### config.mk
export PLATFORM = asap7
export DESIGN_NAME = seq_arith_unit
export DESIGN_NICKNAME = d
export VERILOG_FILES = /design/src/rtl/seq_arith_pkg.sv /design/src/rtl/seq_mul_shift_add.sv /design/src/rtl/seq_arith_unit.sv
export SDC_FILE = /design/constraint.sdc
export NUM_CORES = 1
export LEC_CHECK = 0
export ABC_AREA = 0
export BUFFER_PORTS_ARGS = -buffer_cell BUFx2_ASAP7_75t_R
export CORE_MARGIN = 2.5
export CORE_UTILIZATION = 47
export CORNER = WC
export CTS_BUF_LIST = BUFx2_ASAP7_75t_R
export CTS_CLUSTER_DIAMETER = 25
export CTS_CLUSTER_SIZE = 40
export DETAILED_ROUTE_END_ITERATION = 12
export GPL_ROUTABILITY_DRIVEN = 0
export PLACE_DENSITY_LB_ADDON = 0.2
export SYNTH_ARGS = -nofsm -noshare
export SYNTH_HDL_FRONTEND = slang
export SYNTH_SLANG_ARGS = --single-unit
### constraint.sdc
# times in ps, capacitances in fF
create_clock -name iClock -period 2070 [get_ports iClock]
set_input_delay 103.5 -clock iClock [delete_from_list [all_inputs] [get_ports iClock]]
set_output_delay 103.5 -clock iClock [all_outputs]
set_load 0.5 [all_outputs]
### src/rtl/seq_arith_pkg.sv
// Shared opcodes, FSM state encoding and flag bit positions for the
// sequential arithmetic unit and its multiplier.
package seq_arith_pkg;

   localparam logic [2:0] OP_NOP = 3'b000;
   localparam logic [2:0] OP_ADD = 3'b001;
   localparam logic [2:0] OP_ADC = 3'b010;
   localparam logic [2:0] OP_SUB = 3'b011;
   localparam logic [2:0] OP_SBB = 3'b100;
   localparam logic [2:0] OP_MUL = 3'b101;
   localparam logic [2:0] OP_CMP = 3'b110;

   typedef enum logic [1:0] {
      ST_IDLE = 2'd0,
      ST_MUL  = 2'd1,
      ST_DONE = 2'd2
   } state_t;

   localparam int FLAG_C     = 0;
   localparam int FLAG_Z     = 1;
   localparam int FLAG_N     = 2;
   localparam int FLAG_V     = 3;
   localparam int FLAG_COUNT = 4;

endpackage

### src/rtl/seq_mul_shift_add.sv
// Iterative unsigned shift-add multiplier, one multiplier bit per cycle.
// The first step is folded into the start edge, so done follows WIDTH steps.
module seq_mul_shift_add #(
   parameter int WIDTH = 16
) (
   input  logic               clk,
   input  logic               rst_n,
   input  logic               start,
   input  logic [WIDTH-1:0]   a,
   input  logic [WIDTH-1:0]   b,
   output logic               busy,
   output logic               done,
   output logic [2*WIDTH-1:0] product
);

   localparam logic [WIDTH-1:0] LAST_COUNT = WIDTH'(WIDTH - 1);

   logic [WIDTH-1:0]   mcand_reg;
   logic [WIDTH-1:0]   count_reg;
   logic [2*WIDTH-1:0] prod_reg;
   logic               busy_reg;
   logic               done_reg;

   // High half accumulates the partial sum, low half holds unconsumed multiplier bits.
   function automatic logic [2*WIDTH-1:0] step(input logic [2*WIDTH-1:0] p,
                                                input logic [WIDTH-1:0]   m);
      logic [WIDTH:0] s;
      s = {1'b0, p[2*WIDTH-1:WIDTH]} + (p[0] ? {1'b0, m} : {(WIDTH+1){1'b0}});
      return {s, p[WIDTH-1:1]};
   endfunction

   always_ff @(posedge clk or negedge rst_n) begin
      if (!rst_n) begin
         mcand_reg <= '0;
         count_reg <= '0;
         prod_reg  <= '0;
         busy_reg  <= 1'b0;
         done_reg  <= 1'b0;
      end else begin
         done_reg <= 1'b0;
         if (busy_reg) begin
            prod_reg  <= step(prod_reg, mcand_reg);
            count_reg <= count_reg + 1'b1;
            if (count_reg == LAST_COUNT) begin
               busy_reg <= 1'b0;
               done_reg <= 1'b1;
            end
         end else if (start) begin
            mcand_reg <= a;
            prod_reg  <= step({{WIDTH{1'b0}}, b}, a);
            count_reg <= WIDTH'(1);
            busy_reg  <= 1'b1;
         end
      end
   end

   assign busy    = busy_reg;
   assign done    = done_reg;
   assign product = prod_reg;

endmodule

### src/rtl/seq_arith_unit.sv
// Registered add/adc/sub/sbb/cmp unit with C/Z/N/V flags and an optional
// iterative unsigned multiplier behind a valid/ready request handshake.
module seq_arith_unit
   import seq_arith_pkg::*;
#(
   parameter int WIDTH  = 16,
   parameter bit MUL_EN = 1'b1
) (
   input  logic             iClock,
   input  logic             iReset,
   input  logic             iValid,
   output logic             oReady,
   input  logic [2:0]       iOpcode,
   input  logic [WIDTH-1:0] iPortA,
   input  logic [WIDTH-1:0] iPortB,
   output logic [WIDTH-1:0] oAccumulator,
   output logic [WIDTH-1:0] oAccHigh,
   output logic             oDone,
   output logic             oCarry,
   output logic             oZero,
   output logic             oNeg,
   output logic             oOvf
);

   state_t                  state_reg;
   logic                    ready_reg;
   logic                    done_reg;
   logic [WIDTH-1:0]        acc_reg;
   logic [WIDTH-1:0]        high_reg;
   logic [FLAG_COUNT-1:0]   flags_reg;

   logic                    accept;
   logic                    mul_start;
   logic                    mul_busy;
   logic                    mul_done;
   logic [2*WIDTH-1:0]      mul_product;

   logic [WIDTH:0]          sum;
   logic [WIDTH:0]          diff;
   logic                    adc_cin;
   logic                    sbb_cin;
   logic [WIDTH-1:0]        alu_result;
   logic [FLAG_COUNT-1:0]   alu_flags;
   logic                    writes_acc;
   logic                    writes_flags;
   logic [FLAG_COUNT-1:0]   mul_flags;

   assign accept    = iValid & ready_reg;
   assign mul_start = MUL_EN && accept && (iOpcode == OP_MUL) && !mul_busy;

   // Carry-in comes from the registered flag, not from any in-flight result.
   assign adc_cin = (iOpcode == OP_ADC) & flags_reg[FLAG_C];
   assign sbb_cin = (iOpcode == OP_SBB) & flags_reg[FLAG_C];
   assign sum     = {1'b0, iPortA} + {1'b0, iPortB} + (WIDTH+1)'(adc_cin);
   assign diff    = {1'b0, iPortA} - {1'b0, iPortB} - (WIDTH+1)'(sbb_cin);

   always_comb begin
      alu_result   = '0;
      alu_flags    = '0;
      writes_acc   = 1'b0;
      writes_flags = 1'b0;
      case (iOpcode)
         OP_ADD, OP_ADC: begin
            alu_result        = sum[WIDTH-1:0];
            alu_flags[FLAG_C] = sum[WIDTH];
            alu_flags[FLAG_V] = (iPortA[WIDTH-1] == iPortB[WIDTH-1]) &&
                                (sum[WIDTH-1] != iPortA[WIDTH-1]);
            writes_acc        = 1'b1;
            writes_flags      = 1'b1;
         end
         OP_SUB, OP_SBB, OP_CMP: begin
            alu_result        = diff[WIDTH-1:0];
            alu_flags[FLAG_C] = diff[WIDTH];
            alu_flags[FLAG_V] = (iPortA[WIDTH-1] != iPortB[WIDTH-1]) &&
                                (diff[WIDTH-1] != iPortA[WIDTH-1]);
            writes_acc        = (iOpcode != OP_CMP);
            writes_flags      = 1'b1;
         end
         default: ;
      endcase
      alu_flags[FLAG_Z] = (alu_result == '0);
      alu_flags[FLAG_N] = alu_result[WIDTH-1];
   end

   always_comb begin
      mul_flags         = '0;
      mul_flags[FLAG_C] = |mul_product[2*WIDTH-1:WIDTH];
      mul_flags[FLAG_V] = |mul_product[2*WIDTH-1:WIDTH];
      mul_flags[FLAG_Z] = (mul_product == '0);
      mul_flags[FLAG_N] = mul_product[WIDTH-1];
   end

   generate
      if (MUL_EN) begin : g_mul
         seq_mul_shift_add #(.WIDTH(WIDTH)) u_mul (
            .clk     (iClock),
            .rst_n   (iReset),
            .start   (mul_start),
            .a       (iPortA),
            .b       (iPortB),
            .busy    (mul_busy),
            .done    (mul_done),
            .product (mul_product)
         );
      end else begin : g_no_mul
         assign mul_busy    = 1'b0;
         assign mul_done    = 1'b0;
         assign mul_product = '0;
      end
   endgenerate

   always_ff @(posedge iClock or negedge iReset) begin
      if (!iReset) begin
         state_reg <= ST_IDLE;
         ready_reg <= 1'b1;
         done_reg  <= 1'b0;
         acc_reg   <= '0;
         high_reg  <= '0;
         flags_reg <= '0;
      end else begin
         done_reg <= 1'b0;
         case (state_reg)
            ST_IDLE: begin
               if (mul_start) begin
                  state_reg <= ST_MUL;
                  ready_reg <= 1'b0;
               end else if (accept) begin
                  // Every other opcode, including NOP and MUL with no multiplier, completes here.
                  done_reg <= 1'b1;
                  if (writes_acc)
                     acc_reg <= alu_result;
                  if (writes_flags)
                     flags_reg <= alu_flags;
               end
            end
            ST_MUL: begin
               if (mul_done)
                  state_reg <= ST_DONE;
            end
            ST_DONE: begin
               acc_reg   <= mul_product[WIDTH-1:0];
               high_reg  <= mul_product[2*WIDTH-1:WIDTH];
               flags_reg <= mul_flags;
               done_reg  <= 1'b1;
               ready_reg <= 1'b1;
               state_reg <= ST_IDLE;
            end
            default: begin
               state_reg <= ST_IDLE;
               ready_reg <= 1'b1;
            end
         endcase
      end
   end

   assign oReady       = ready_reg;
   assign oDone        = done_reg;
   assign oAccumulator = acc_reg;
   assign oAccHigh     = high_reg;
   assign oCarry       = flags_reg[FLAG_C];
   assign oZero        = flags_reg[FLAG_Z];
   assign oNeg         = flags_reg[FLAG_N];
   assign oOvf         = flags_reg[FLAG_V];

endmodule

== Word level (Yosys, flattened, before mapping) ==
Cells that the tools add are included.
Storage, ports and cells
  flip-flop bits (word level): 106
  logic and storage cells: 93
Cells by class
  $add $sub $neg: 6
  reduce and logical (&&, ||, !) cells: 19
  equal/unequal tests: 20
  bitwise gates (word level): 5
  multiplexer cells: 32
Operator list (count)
  2-to-1 mux 16 bit: 7
  2-to-1 mux 32 bit: 2
  case mux 16 bit (2 select lines): 2
  logical NOT 32 bit: 1
  adder 16 x 16 -> 17 bit: 1
  adder 16 x 17 -> 17 bit: 1
  adder 17 x 1 -> 17 bit: 1
  subtractor 16 x 16 -> 17 bit: 1
  subtractor 17 x 1 -> 17 bit: 1
  adder 16 x 1 -> 16 bit (second input constant): 1
  == test 16 x 4 -> 1 bit (second input constant): 1
  logical NOT 16 bit: 1
  OR reduction 16 bit: 1
  2-to-1 mux 4 bit: 3
  case mux 1 bit (2 select lines): 5
  == test 3 bit (second input constant): 3
  2-to-1 mux 1 bit: 9
  != test 2 bit (second input constant): 4
  case mux 4 bit (2 select lines): 1
  AND reduction 4 bit: 2
  == test 3 x 2 -> 1 bit (second input constant): 2
  AND reduction 2 bit: 3
  OR reduction 5 bit: 1
  logical AND 1 bit: 4
  16 further kinds: 24

== Depth between registers and ports, before layout ==
Gate-level depths: netlist of run 1.
  depth in word-level cells: 10
  mapped depth: 23

== By module ==
A second synthesis of run 1 with hierarchy kept.
Second synthesis, totals
  cell total of the unflattened synthesis: 1035
  area, all modules: 132.984 um^2
Modules (own cells, without submodules)
  seq_arith_unit: sequential area each 15.163 um^2, area each 66.937 um^2, cells each 556, times used 1
  seq_mul_shift_add: sequential area each 25.019 um^2, area each 66.047 um^2, cells each 479, times used 1

== Worst setup path before layout of run 1 ==
No wires, ideal clock.
  kind: register -> register
  start: register g_mul.u_mul.prod_reg[0] (netlist: g_mul.u_mul.product[0])
  end: register g_mul.u_mul.prod_reg[28] (netlist: g_mul.u_mul.product[28])
  path slack: 996.0 ps
  library setup time: 13.8 ps
  buffers on the path: 5
  stages on the path, launching flop included: 22
  period minus slack after synthesis: 1074.0 ps
  arrival: 1060.2 ps
  cell sequence: DFFASRHQNx1 BUFx6f BUFx2 BUFx2 BUFx2 BUFx2 OR3x1 FAx1 INVx1 FAx1 INVx1 OA31x2 OR4x1 OA211x2 AO21x1 AO221x1 OA22x2 AND4x2 OR4x1 AND4x2 XNOR2x1 AO222x2
Between the ends
  word-level cells in the longest chain between the ends: 3
RTL lines
  from (decl): RTL line seq_mul_shift_add.sv:20  | logic [2*WIDTH-1:0] prod_reg;
  from (signal assigned): RTL line seq_mul_shift_add.sv:42  | prod_reg <= step(prod_reg, mcand_reg);
  from (signal assigned): RTL line seq_mul_shift_add.sv:50  | prod_reg <= step({{WIDTH{1'b0}}, b}, a);
  2-to-1 mux 16 bit: RTL line seq_mul_shift_add.sv:28  | s = {1'b0, p[2*WIDTH-1:WIDTH]} + (p[0] ? {1'b0, m} : {(WIDTH+1){1'b0}});
  adder 16 x 17 -> 17 bit: RTL line seq_mul_shift_add.sv:28
  2-to-1 mux 32 bit: RTL line seq_mul_shift_add.sv:41  | if (busy_reg) begin
Every way passes these cells.
A chain may end at the register's enable or synchronous reset.

== Worst setup path in the final report of run 1 ==
  start: register g_mul.u_mul.prod_reg[0] (netlist: g_mul.u_mul.product[0])
  end: register g_mul.u_mul.prod_reg[30] (netlist: g_mul.u_mul.product[30])
The elaborated chain is that of the path after synthesis.

==> results.txt, run 1 <==
* Leakage power: 1311 nW
- Max-cap violations: 0
* Area share of fa/ha/maj cells after synthesis: 3.153%
* Unrepaired setup endpoints after global routing: false
* Post-Synthesis Cells: 942
- At the pin with the least slew margin, the transition time is 287.6 ps.
- Syn-to-layout area delta: 9.304%
- In the layout the commonest cells are 128 x INVx1_ASAP7_75t_R, 106 x DFFASRHQNx1_ASAP7_75t_R, 106 x TIEHIx1_ASAP7_75t_R, 90 x BUFx2_ASAP7_75t_R, 84 x AO21x1_ASAP7_75t_R.
- Vias in the first global route: 7746
* Xor and xnor fraction of the mapped netlist area: 10.35%
- TritonCTS built the clock tree.
* H-Tree Level Count: 3
* Number of nets with antenna violations after detailed routing: 0
* Horizontal die dimension: 21.15 um
- After detailed routing, the number of remaining DRC violations is 0.
* Number of buffers on the longest clock path: 2
- The routed design uses 285 um of M4 wire.
- The flow ran to the end, and the final reports show no timing, DRC or antenna violations.
- Post-CTS repair changed the size of 0 cells.
- The worst hold path begins at iPortA[3].
- Cell count of the worst hold path: 2
* Worst-case hold path end point: g_mul.u_mul.mcand_reg[3]
- Buffer count from post-CTS setup fixing: 0
* Area enclosed by the die boundary: 447.2 um^2
- Summing every instance area after synthesis gives 122.5 um^2.
* Worst endpoint required time: 2163 ps
- At the later pin of the worst-skew pair, clock insertion delay measures 117 ps.
- Measured in cells, the most critical reg-to-reg path has a length of 17.
- Non-Filler Cell Area, Final: 133.9 um^2
* Post-synthesis simple-gate area fraction: 19.43%
- The floorplan has 59 rows.
* Commonest non-fill, non-tap cell in the layout: INVx1_ASAP7_75t_R
- Worst Path Max Fanout: 39
- For this run, the number of Yosys warnings is 1.
- After synthesis, the largest family of logic cells by area is compound AO/OA/AOI/OAI gates.
- STA classifies the critical path endpoint as a flop.
- Number of DRC violations after detailed-routing iteration 0: 284
- STA classifies the critical path startpoint as a flop.
- Based on the critical path, the design can be clocked at up to 1.015 GHz.
- Starting density of the core: 47.80%
* Number of iterations in the first detailed-routing pass: 4
* Seq/Total Area, Yosys: 32.79%
* Average via count per standard cell: 7.448
- Cells with a size suffix above 1 make up 34.32% of the layout.
* Detailed Place HPWL: 2156 um
- Type of the most critical hold path: primary input to flop
- Final count of pins violating max slew: 0
- In this run the tightest slew margin relative to its limit is 10.14%.
* Arrival time reported for the critical path endpoint: 1078 ps
- Final-report setup violation count: 0
* Yosys reg bits: 106
- In this run the register-to-register setup slack is 1085 ps.
- Global routing consumed, over all layers together, 7.302% of the routing resources.
* Complex-gate fraction of the synthesized area: 25.94%
* Clock sink count: 106
- Entering global routing, the biggest net connects 69 pins.
- Worst-case vdd ir drop: 0.7248 mV
- The die is 21.15 um tall.
- First-pass GRT wire length: 4263 um
- Wire length the detailed router placed on M2: 1127 um
- Sum Neg Setup Slack: 0 ps
- Clock-pin slew reported for the worst setup and hold paths after clock tree synthesis: 85 ps
- In this run the power density over the cells is 1629 nW/um^2.
- In this run, post-CTS hold repair placed 0 buffers.
- In the final design database the tool counted 1125 nets.
- The worst register-to-register path begins at g_mul.u_mul.product[0].
* Standard cell area after detailed placement: 132.1 um^2
* Post-layout minimum cycle time: 985.3 ps
- The count of buffers added on input and output ports is 75.
* DRT Wirelength: 2786 um
- Count of inserted antenna diode cells: 0
- In the detailed route, the total length drawn on M3 is 1297 um.
- The tree is rooted in a BUFx2_ASAP7_75t_R.
- Classification of the worst setup path: flop to flop
- The core region is 256.3 um^2.
* Mean area per synthesized cell: 0.1301 um^2
- Among all flip-flop cells after synthesis, the most frequent one is DFFASRHQNx1_ASAP7_75t_R.
* Post-Route Skew: 14.59 ps
- Unique cell type count in the Yosys netlist: 42
- After filler insertion, the fill cell instance count of the layout stands at 1448.
- Total number of vias: 8952
- Pin placement for this block handled 76 I/O pins.
* Routed len/inst: 2.318 um
- In the finished design, the share of the clock period the worst path needs comes to 47.60%.
- Count of endpoints failing hold in the final timing report: 0
- The register with the most flip-flops in the layout has 32 of them.
- Counting flops with an async set or reset pin after synthesis yields a share of 100.0%.
- TritonCTS created 9 clock buffers.
- The endpoint identified for the worst register-to-register timing path is g_mul.u_mul.product[30].
- Global routing finished with a remaining overflow of 0.
## cells in the mapped netlist, types with 8 or more instances
library cell / n / area (um^2)
INVx1_ASAP7_75t_R: 129 / 5.642
OR3x1_ASAP7_75t_R: 41 / 3.587
OA21x2_ASAP7_75t_R: 54 / 5.511
XOR2x2_ASAP7_75t_R: 16 / 2.566
AOI21x1_ASAP7_75t_R: 27 / 3.149
OR4x1_ASAP7_75t_R: 12 / 1.225
AND2x2_ASAP7_75t_R: 35 / 3.062
BUFx2_ASAP7_75t_R: 59 / 4.301
FAx1_ASAP7_75t_R: 8 / 1.633
AOI22x1_ASAP7_75t_R: 13 / 1.895
AND4x1_ASAP7_75t_R: 12 / 1.225
OR2x2_ASAP7_75t_R: 29 / 2.537
AO21x1_ASAP7_75t_R: 84 / 7.348
DFFASRHQNx1_ASAP7_75t_R: 106 / 40.18
NAND2x1_ASAP7_75t_R: 50 / 4.374
MAJx2_ASAP7_75t_R: 17 / 2.231
AO222x2_ASAP7_75t_R: 8 / 1.400
AND3x1_ASAP7_75t_R: 30 / 2.624
OA211x2_ASAP7_75t_R: 40 / 4.666
OAI21x1_ASAP7_75t_R: 16 / 1.866
AND5x1_ASAP7_75t_R: 8 / 0.9331
XNOR2x2_ASAP7_75t_R: 62 / 9.944
NOR2x1_ASAP7_75t_R: 39 / 3.412
## power breakdown
| part | switching [mW] | internal [mW] |
|---|---|---|
| logic | 0.0526 | 0.0715 |
| clock network | 0.0179 | 0.00600 |
| registers | 0.0147 | 0.0541 |
| total | 0.0853 | 0.132 |
## worst max-delay path, stage by stage (launching register included)
cell	delay, ps
DFFASRHQNx1_ASAP7_75t_R	154
BUFx2_ASAP7_75t_R	138
OR2x2_ASAP7_75t_R	79
AO21x1_ASAP7_75t_R	31
AO21x1_ASAP7_75t_R	27
OA21x2_ASAP7_75t_R	36
OAI22x1_ASAP7_75t_R	24
AO32x1_ASAP7_75t_R	71
NAND2x1_ASAP7_75t_R	26
AO221x1_ASAP7_75t_R	59
OR4x1_ASAP7_75t_R	36
AND5x1_ASAP7_75t_R	62
INVx1_ASAP7_75t_R	21
FAx1_ASAP7_75t_R	36
XNOR2x2_ASAP7_75t_R	65
XNOR2x2_ASAP7_75t_R	41
NOR2x1_ASAP7_75t_R	15
AO21x1_ASAP7_75t_R	29
## area by class of cell
class	count	area, um^2	area share [%]
Clock buffer	10	0.7290	0.5442
Clock inverter	6	1.137	0.8490
Inverter	129	5.657	4.223
Multi-Input combinational cell	645	72.14	53.86
Sequential cell	106	40.18	30.00
Tap cell	118	3.441	2.569
Tie cell	106	4.636	3.461
Timing Repair Buffer	82	6.022	4.495
## worst max path at each step
stage                                   end                    from
finish              g_mul.u_mul.product[30]  g_mul.u_mul.product[0]
global route        g_mul.u_mul.product[30]  g_mul.u_mul.product[0]
CTS                 g_mul.u_mul.product[30]  g_mul.u_mul.product[0]
detailed placement  g_mul.u_mul.product[30]  g_mul.u_mul.product[0]
global placement    g_mul.u_mul.product[30]  g_mul.u_mul.product[0]
floorplan           g_mul.u_mul.product[28]  g_mul.u_mul.product[0]
## cell families (layout without fill, tap and decap cells)
group,after synthesis,after routing
xor gates and xnor gates,79,79
other,1,106
and+or+nand+nor,262,262
buffers and inverters,190,227
adders and majority gates,25,25
DFF,106,106
AOI/OAI and AO/OA,279,279
## per-layer routing
| metal | GRT usage (%) | share of wire, % |
|---|---|---|
| M6 | 0 | 0 |
| M3 | 13.73 | 47 |
| M2 | 17.91 | 40 |
| M4 | 2.437 | 10 |
| M7 | 0 | 0 |
| M5 | 1.559 | 2.7 |
## metrics by stage
step                      power [mW]  hold slack, ps  cells  setup WS (ps)  util (%)
final                         0.2182           17.48   1202           1085     52.25
after CTS                     0.2182           11.88   1202           1094     52.25
after floorplan               0.1796           60.66   1047          996.0         -
after global placement        0.1943           85.90   1186           1117     51.52
after global routing          0.2267           5.468   1202           1055     52.25
after detailed placement      0.1950           86.82   1186           1103     51.52
Note: power is estimated with default switching activity, not from simulation.
==> inputs of run 2 (changes only) <==
==> constraint.sdc (replaced) <==
# times in ps, capacitances in fF
create_clock -name iClock -period 1013 [get_ports iClock]
set_input_delay 50.65 -clock iClock [delete_from_list [all_inputs] [get_ports iClock]]
set_output_delay 50.65 -clock iClock [all_outputs]
set_load 0.5 [all_outputs]
==> run 2 against run 1 <==
Against the previous run:
- power is 100% higher
- count of clock-buffer cells in the layout is 1 lower
- clock power is 100% higher
- register-to-register slack worse by 1000 ps
- final area is 3.0% higher
- sequential power is 100% higher
- die area stayed put
- combinational power is 110% higher
- cell count is 4.5% higher
- setup slack worse by 1000 ps
- clock skew is 5.1 ps higher
==> results.txt, run 2 (synthesis gave the netlist of run 1 again) <==
- The arrival time at the worst endpoint came to 1050 ps (-28 ps).
- The post-CTS setup buffer count came to 0 (unchanged).
* Maximum number of pins on one net before global-route repair: 56 (-19%)
- The all-layer global routing usage came to 7.535% (+0.23 points).
- The number of clock buffers inserted by TritonCTS was 9 (unchanged).
- The number of cells traversed by the worst register-to-register path came to 16 (-1).
- Result of the run: complete, no violations
- Cells along the critical path: OR3x1 -> FAx1 -> INVx1 -> FAx1 -> INVx1 -> OA31x2 -> OR4x1 -> OA211x2 -> AO21x1 -> AO221x1 -> OA22x2 -> AND4x2 -> OR4x1 -> AND4x2 -> XNOR2x1 -> AO222x2
- Number of DRC violations after detailed-routing iteration 0: 252 (-11%)
- CTS tree: done
- Capturing element type of the critical path: flop
- Fmax: 1.072 GHz (+5.6%)
- The maximum vdd drop is 1.319 mV (+82%).
* Routed length on M3: 1359 um (+4.8%)
- Post-layout minimum cycle time: 933.2 ps (-52.16 ps)
- The min-delay analysis places its worst path in the category primary input to asynchronous set/reset pin.
- H-Tree Level Count: 3 (unchanged)
- Leakage power: 1365 nW (+4.1%)
- The required time at the endpoint of the critical path was 1130 ps (-1032 ps).
- Vias in the first global route: 7988 (+3.1%)
* Clock share of power: 10.9% (about the same)
- The per-cell routed wire length came to 2.283 um (-1.5%).
- The number of port buffers is 75 (unchanged).
* Max-cap violations: 0 (unchanged)
* Final-report setup violation count: 0 (unchanged)
- Total congestion overflow after global routing: 0 (unchanged)
* Longest individual stage delay on the worst path: 143 ps (-12 ps)
* Number of buffers on the longest clock path: 2 (unchanged)
* I/O pins: 76 (unchanged)
* Placement Rows: 59 (unchanged)
- Area inside the core boundary: 256.3 um^2 (unchanged)
- Most used cells in the layout excluding fill and tap cells: 142 x BUFx2_ASAP7_75t_R, 128 x INVx1_ASAP7_75t_R, 106 x DFFASRHQNx1_ASAP7_75t_R, 106 x TIEHIx1_ASAP7_75t_R, 84 x AO21x1_ASAP7_75t_R
- Net switching component of the power: 0.1747 mW (+100%)
- First-pass GRT wire length: 4418 um (+3.6%)
- The area of the die was 447.2 um^2 (unchanged).
* DRT Wirelength: 2867 um (+2.9%)
- Logic depth of the worst setup path including buffers: 16 (-1)
- Net count reported at finish: 1179 (+4.8%)
- Classification of the worst setup path: flop to flop
* Clock sink count: 106 (unchanged)
- The clock transition at the registers of the reported paths came to 97 ps (+12 ps).
- The relative slew slack came to 23.78% (+14 points).
* Starting density of the core: 47.80% (unchanged)
- The setup TNS came to 0 ps (unchanged).
* Fraction of layout instances using a drive strength above 1: 37.43% (+3.1 points)
- The portion of total power attributed to combinational logic was 57.8% (+0.5 points).
- Critical path launch point type: flop
* Horizontal die dimension: 21.15 um (unchanged)
- Final count of pins violating max slew: 0 (unchanged)
- The via count normalized by instance count was 7.309 (-1.9%).
* Unrepaired setup endpoints after global routing: false
* Skew-Pair Late Insertion Delay: 120 ps (+3 ps)
- The hold-fix buffer count after cts came to 44 (+44).
- The sum of buffers and inverters on the critical path came to 2 (unchanged).
- Number of flip-flops under the largest register name: 32 (unchanged)
- The worst clock skew is 19.68 ps (+5.092 ps).
* Detailed Place HPWL: 2182 um (+1.2%)
* Worst Path Max Fanout: 7 (-82%)
* Chip height: 21.15 um (unchanged)
- Root Buffer Master: BUFx2_ASAP7_75t_R
* DR DRC count: 0 (unchanged)
- Final period utilization: 92.12% (+45 points)
- Cell-internal power: 0.2706 mW (+110%)
* Wire length the detailed router placed on M2: 1142 um (+1.3%)
- The total number of vias came to 9180 (+2.5%).
- The post-detailed-route count of antenna-violating nets came to 0 (unchanged).
- Proportion of power drawn by flip-flops and latches: 31.3% (-0.4 points)
* Total power density per cell area: 3238 nW/um^2 (+99%)
- The library cell used most frequently in the layout, excluding fill and tap cells, is BUFx2_ASAP7_75t_R.
- The setup slack at placement came to 97.18 ps (-1006 ps).
- On the critical path, the stage with the largest delay is an instance of DFFASRHQNx1_ASAP7_75t_R.
- The final worst-path setup slack came to 79.83 ps (-1005 ps).
- DR WL M4: 291 um (+2.1%)
- On the critical path the largest part of the delay comes from compound AO/OA/AOI/OAI gates.
- Share of total power consumed by net switching: 39.12% (+0.042 points)
- Number of iterations in the first detailed-routing pass: 4 (unchanged)
* Transition time of the tightest slew-check pin: 243.9 ps (-43.66 ps)
- Count of endpoints failing hold in the final timing report: 0 (unchanged)
* Count of inserted antenna diode cells: 0 (unchanged)
- Syn-to-layout area delta: 12.58%
==> run 2: final timing paths <==
path / start / end / slack [ps]
worst max register to register: g_mul.u_mul.product[0] / g_mul.u_mul.product[28] / 80
worst min register to register: g_mul.u_mul.product[1] / g_mul.u_mul.product[0] / 83
worst max-delay path: g_mul.u_mul.product[0] / g_mul.u_mul.product[28] / 80
min in group iClock: iPortB[0] / g_mul.u_mul.product[27] / 7
max in group asynchronous: iReset / g_mul.u_mul.product[2] / 869
worst min-delay path: iReset / oReady / 7
==> run 2: stage by stage <==
stage          hold slack [ps]  cells  instance area (um^2)  util (%)  power [mW]
2_1_floorplan            7.808   1047                 127.4         -      0.3691
3_3_place_gp             87.00   1188                 132.2     51.58      0.3949
3_5_place_dp             87.12   1188                 132.2     51.58      0.3961
4_1_cts                 0.1491   1248                 137.4     53.59      0.4466
5_1_grt                  1.730   1256                 138.0     53.82      0.4642
6_report                 7.400   1256                 138.0     53.82      0.4467
==> run 2: worst min-delay path, stage by stage <==
cell               delay [ps]
BUFx2_ASAP7_75t_R          20
BUFx2_ASAP7_75t_R          23
BUFx2_ASAP7_75t_R          23
BUFx4_ASAP7_75t_R          35
BUFx2_ASAP7_75t_R          33
==> run 2: cell type report <==
type | instances | area (um^2)
repair buffers | 136 | 10.06
well taps | 118 | 3.441
multi-input cells | 645 | 72.14
clock buffers | 9 | 0.6561
inverters | 129 | 5.657
clock inverters | 7 | 1.181
fillers | 1475 | 118.4
flip-flops and latches | 106 | 40.18
tie cells | 106 | 4.636
==> run 2: routing by layer <==
metal	track usage (%)	vias up	share of wire, %
M7	0	-	0
M6	0	0	0
M5	1.577	0	2.6
M4	2.138	49	10
M3	14.73	501	47
M2	18.18	5158	40
M1	-	3472	-
==> run 2: power by group through the flow <==
stage                     clock network, mW  logic (mW)  registers (mW)
after floorplan                           0       0.239           0.131
after global placement                    0       0.253           0.142
after detailed placement                  0       0.254           0.142
after CTS                            0.0493       0.258           0.139
after global routing                 0.0519       0.271           0.142
final                                0.0486       0.258           0.140
==> inputs of run 3 (changes only) <==
--- a/config.mk
+++ b/config.mk
@@ -10,7 +10,6 @@
 export CORE_MARGIN = 2.5
 export CORE_UTILIZATION = 47
 export CORNER = WC
-export CTS_BUF_LIST = BUFx2_ASAP7_75t_R
 export CTS_CLUSTER_DIAMETER = 25
 export CTS_CLUSTER_SIZE = 40
 export DETAILED_ROUTE_END_ITERATION = 12
==> run 3 against run 2 <==
Against the previous run:
- combinational power about the same
- global-route usage decreased by 0.17 points
- critical endpoint unchanged
- sequential cell count unchanged
- non-clock buffer count decreased by 35
- utilization decreased by 0.83 points
- clock skew decreased by 8.9 ps
- first-iteration DRC count increased by 2.8%
- worst hold slack improved by 5.7 ps
- cell count decreased by 2.8%
- via count decreased by 1.1%
- critical path depth unchanged
- routed wire length decreased by 2.2%
==> results.txt, run 3 (synthesis gave the netlist of run 1 again) <==
- Worst-case vdd ir drop: 1.343 mV (+1.8%)
- The floorplan die width came to 21.15 um (unchanged).
- H-Tree Level Count: 3 (unchanged)
- Worst endpoint required time: 1111 ps (-19 ps)
* Net count reported at finish: 1144 (-3.0%)
- Final count of pins violating max slew: 0 (unchanged)
* Count of endpoints failing hold in the final timing report: 0 (unchanged)
- The detailed placer's ending HPWL is 2182 um (unchanged).
* Skew-Pair Late Insertion Delay: 103 ps (-17 ps)
- Sum Neg Setup Slack: 0 ps (unchanged)
- The final wirelength came to 2804 um (-2.2%).
- The via count of the first global-routing pass was 7882 (-1.3%).
- Total number of vias: 9082 (-1.1%)
- Chip height: 21.15 um (unchanged)
- Setup repair after global routing left no endpoint under its margin.
- The worst clock skew was 10.79 ps (-8.892 ps).
- Classification of the worst setup path: flop to flop
* Arrival time reported for the critical path endpoint: 1023 ps (-27 ps)
* Root Buffer Master: BUFx4_ASAP7_75t_R
- TritonCTS built the clock tree.
- Type of the most critical hold path: primary input to flop
- The maximum number of pins on one net before global-route repair came to 58 (+3.6%).
* Max-cap violations: 0 (unchanged)
* Worst Path Max Fanout: 7 (unchanged)
* Final-report setup violation count: 0 (unchanged)
- Utilization after layout: 52.99% (-0.83 points)
- Starting density of the core: 47.80% (unchanged)
- The static leakage power was 1342 nW (-1.7%).
* Placement Rows: 59 (unchanged)
* Count of inserted antenna diode cells: 0 (unchanged)
- Number of buffers on the longest clock path: 2 (unchanged)
* Most used cells in the layout excluding fill and tap cells: 128 x INVx1_ASAP7_75t_R, 106 x DFFASRHQNx1_ASAP7_75t_R, 106 x TIEHIx1_ASAP7_75t_R, 99 x BUFx2_ASAP7_75t_R, 84 x AO21x1_ASAP7_75t_R
- Fmax: 1.081 GHz (+0.86%)
- The initial detailed-routing violation count came to 259 (+2.8%).
* Buffers added on ports: 75 (unchanged)
* First-pass GRT wire length: 4321 um (-2.2%)
- Total power density per cell area: 3348 nW/um^2 (+3.4%)
- The number of design rule violations left after detail routing is 0 (unchanged).
* Post-layout minimum cycle time: 925.2 ps (-7.956 ps)
- Capturing element type of the critical path: flop
- CTS buffer count: 9 (unchanged)
- The measured slew at the worst slew-check pin was 244.1 ps (+0.1717 ps).
- Syn-to-layout area delta: 10.84%
* Total congestion overflow after global routing: 0 (unchanged)
* Area inside the core boundary: 256.3 um^2 (unchanged)
* Clock sink count: 106 (unchanged)
- Commonest non-fill, non-tap cell in the layout: INVx1_ASAP7_75t_R
- The all-layer global routing usage came to 7.368% (-0.17 points).
* Number of nets with antenna violations after detailed routing: 0 (unchanged)
- The number of fillers in the final layout was 1463 (-0.81%).
- The run finished with clean final reports.
- The via count normalized by instance count is 7.438 (+1.8%).
- The total I/O pin count is 76 (unchanged).
- Area enclosed by the die boundary: 447.2 um^2 (unchanged)
* Fraction of layout instances using a drive strength above 1: 35.45% (-2.0 points)
- Clock-pin slew reported for the worst setup and hold paths after clock tree synthesis: 54 ps (-43 ps)
- The per-cell routed wire length was 2.296 um (+0.61%).
* Worst-case headroom to the max-slew limit: 23.73% (-0.054 points)
* Number of flip-flops under the largest register name: 32 (unchanged)
- Critical path launch point type: flop
- Final period utilization: 91.33% (-0.79 points)
- Number of iterations in the first detailed-routing pass: 3 (-1)
==> run 3: changes by cell type in the layout (fill, tap and decap cells not counted), sizes merged <==
cell and delta:
BUF -33, INV -2
==> run 3: final cells by class <==
type                    count  area [um^2]  share of cell area (%)
inverters                 129        5.657                   4.165
clock buffers              11        1.298                  0.9553
tie cells                 106        4.636                   3.413
flip-flops and latches    106        40.18                   29.58
clock inverters             5        1.064                  0.7836
well taps                 118        3.441                   2.533
repair buffers            101        7.407                   5.453
multi-input cells         645        72.14                   53.11
==> run 3: final timing paths <==
kind                                   startpoint                         to  slack (ps)  cells after the start
max                        g_mul.u_mul.product[0]    g_mul.u_mul.product[28]          88                     16
min                                     iPortA[3]   g_mul.u_mul.mcand_reg[3]          13                      3
max reg2reg                g_mul.u_mul.product[0]    g_mul.u_mul.product[28]          88                     16
min reg2reg                       oAccumulator[2]            oAccumulator[2]          86                      1
max in group asynchronous                  iReset    g_mul.u_mul.product[17]         773                      4
min in group asynchronous                  iReset  g_mul.u_mul.count_reg[11]          20                      3
==> run 3: per-layer routing <==
| metal | GRT usage, % | part of all wire (%) | vias up | routed length [um] |
|---|---|---|---|---|
| M7 | 0 | 0 | - | 0 |
| M1 | - | - | 3402 | - |
| M3 | 14.10 | 47 | 500 | 1304 |
| M4 | 2.009 | 10 | 48 | 291 |
| M2 | 18.13 | 40 | 5132 | 1135 |
| M5 | 1.621 | 2.6 | 0 | 73 |
| M6 | 0 | 0 | 0 | 0 |
==> run 3: power by group <==
part | internal, mW | switching, mW
Combinational | 0.147 | 0.108
Clock | 0.0220 | 0.0367
Sequential | 0.111 | 0.0288
==> run 3: stage by stage <==
| step | instances | cell area, um^2 | power, mW | hold WS [ps] | setup WS, ps |
|---|---|---|---|---|---|
| after floorplan | 1047 | 127.4 | 0.3691 | 7.808 | 0.6674 |
| after global placement | 1188 | 132.2 | 0.3949 | 87.00 | 110.7 |
| after detailed placement | 1188 | 132.2 | 0.3961 | 87.12 | 97.18 |
| after CTS | 1220 | 135.8 | 0.4552 | 3.223 | 85.91 |
| after global routing | 1221 | 135.8 | 0.4723 | 6.956 | 61.07 |
| final | 1221 | 135.8 | 0.4547 | 13.15 | 87.78 |
==> run 3: critical path, stage by stage (launching register included) <==
cell,delay [ps]
DFFASRHQNx1_ASAP7_75t_R,132
OR3x1_ASAP7_75t_R,70
FAx1_ASAP7_75t_R,57
INVx1_ASAP7_75t_R,48
FAx1_ASAP7_75t_R,59
INVx1_ASAP7_75t_R,37
OA31x2_ASAP7_75t_R,45
OR4x1_ASAP7_75t_R,58
OA211x2_ASAP7_75t_R,63
AO21x1_ASAP7_75t_R,34
AO221x1_ASAP7_75t_R,58
OA22x2_ASAP7_75t_R,45
AND4x2_ASAP7_75t_R,35
OR4x1_ASAP7_75t_R,59
AND4x2_ASAP7_75t_R,32
XNOR2x1_ASAP7_75t_R,29
AO222x2_ASAP7_75t_R,60
==> run 3: timing repair <==
item                                    4_1_cts  5_1_grt
hold buffers                                 16        1
setup buffers                                 0        0
endpoints found under the hold margin        73        3
gates resized for setup                       0        0
endpoints found under the setup margin        0        0
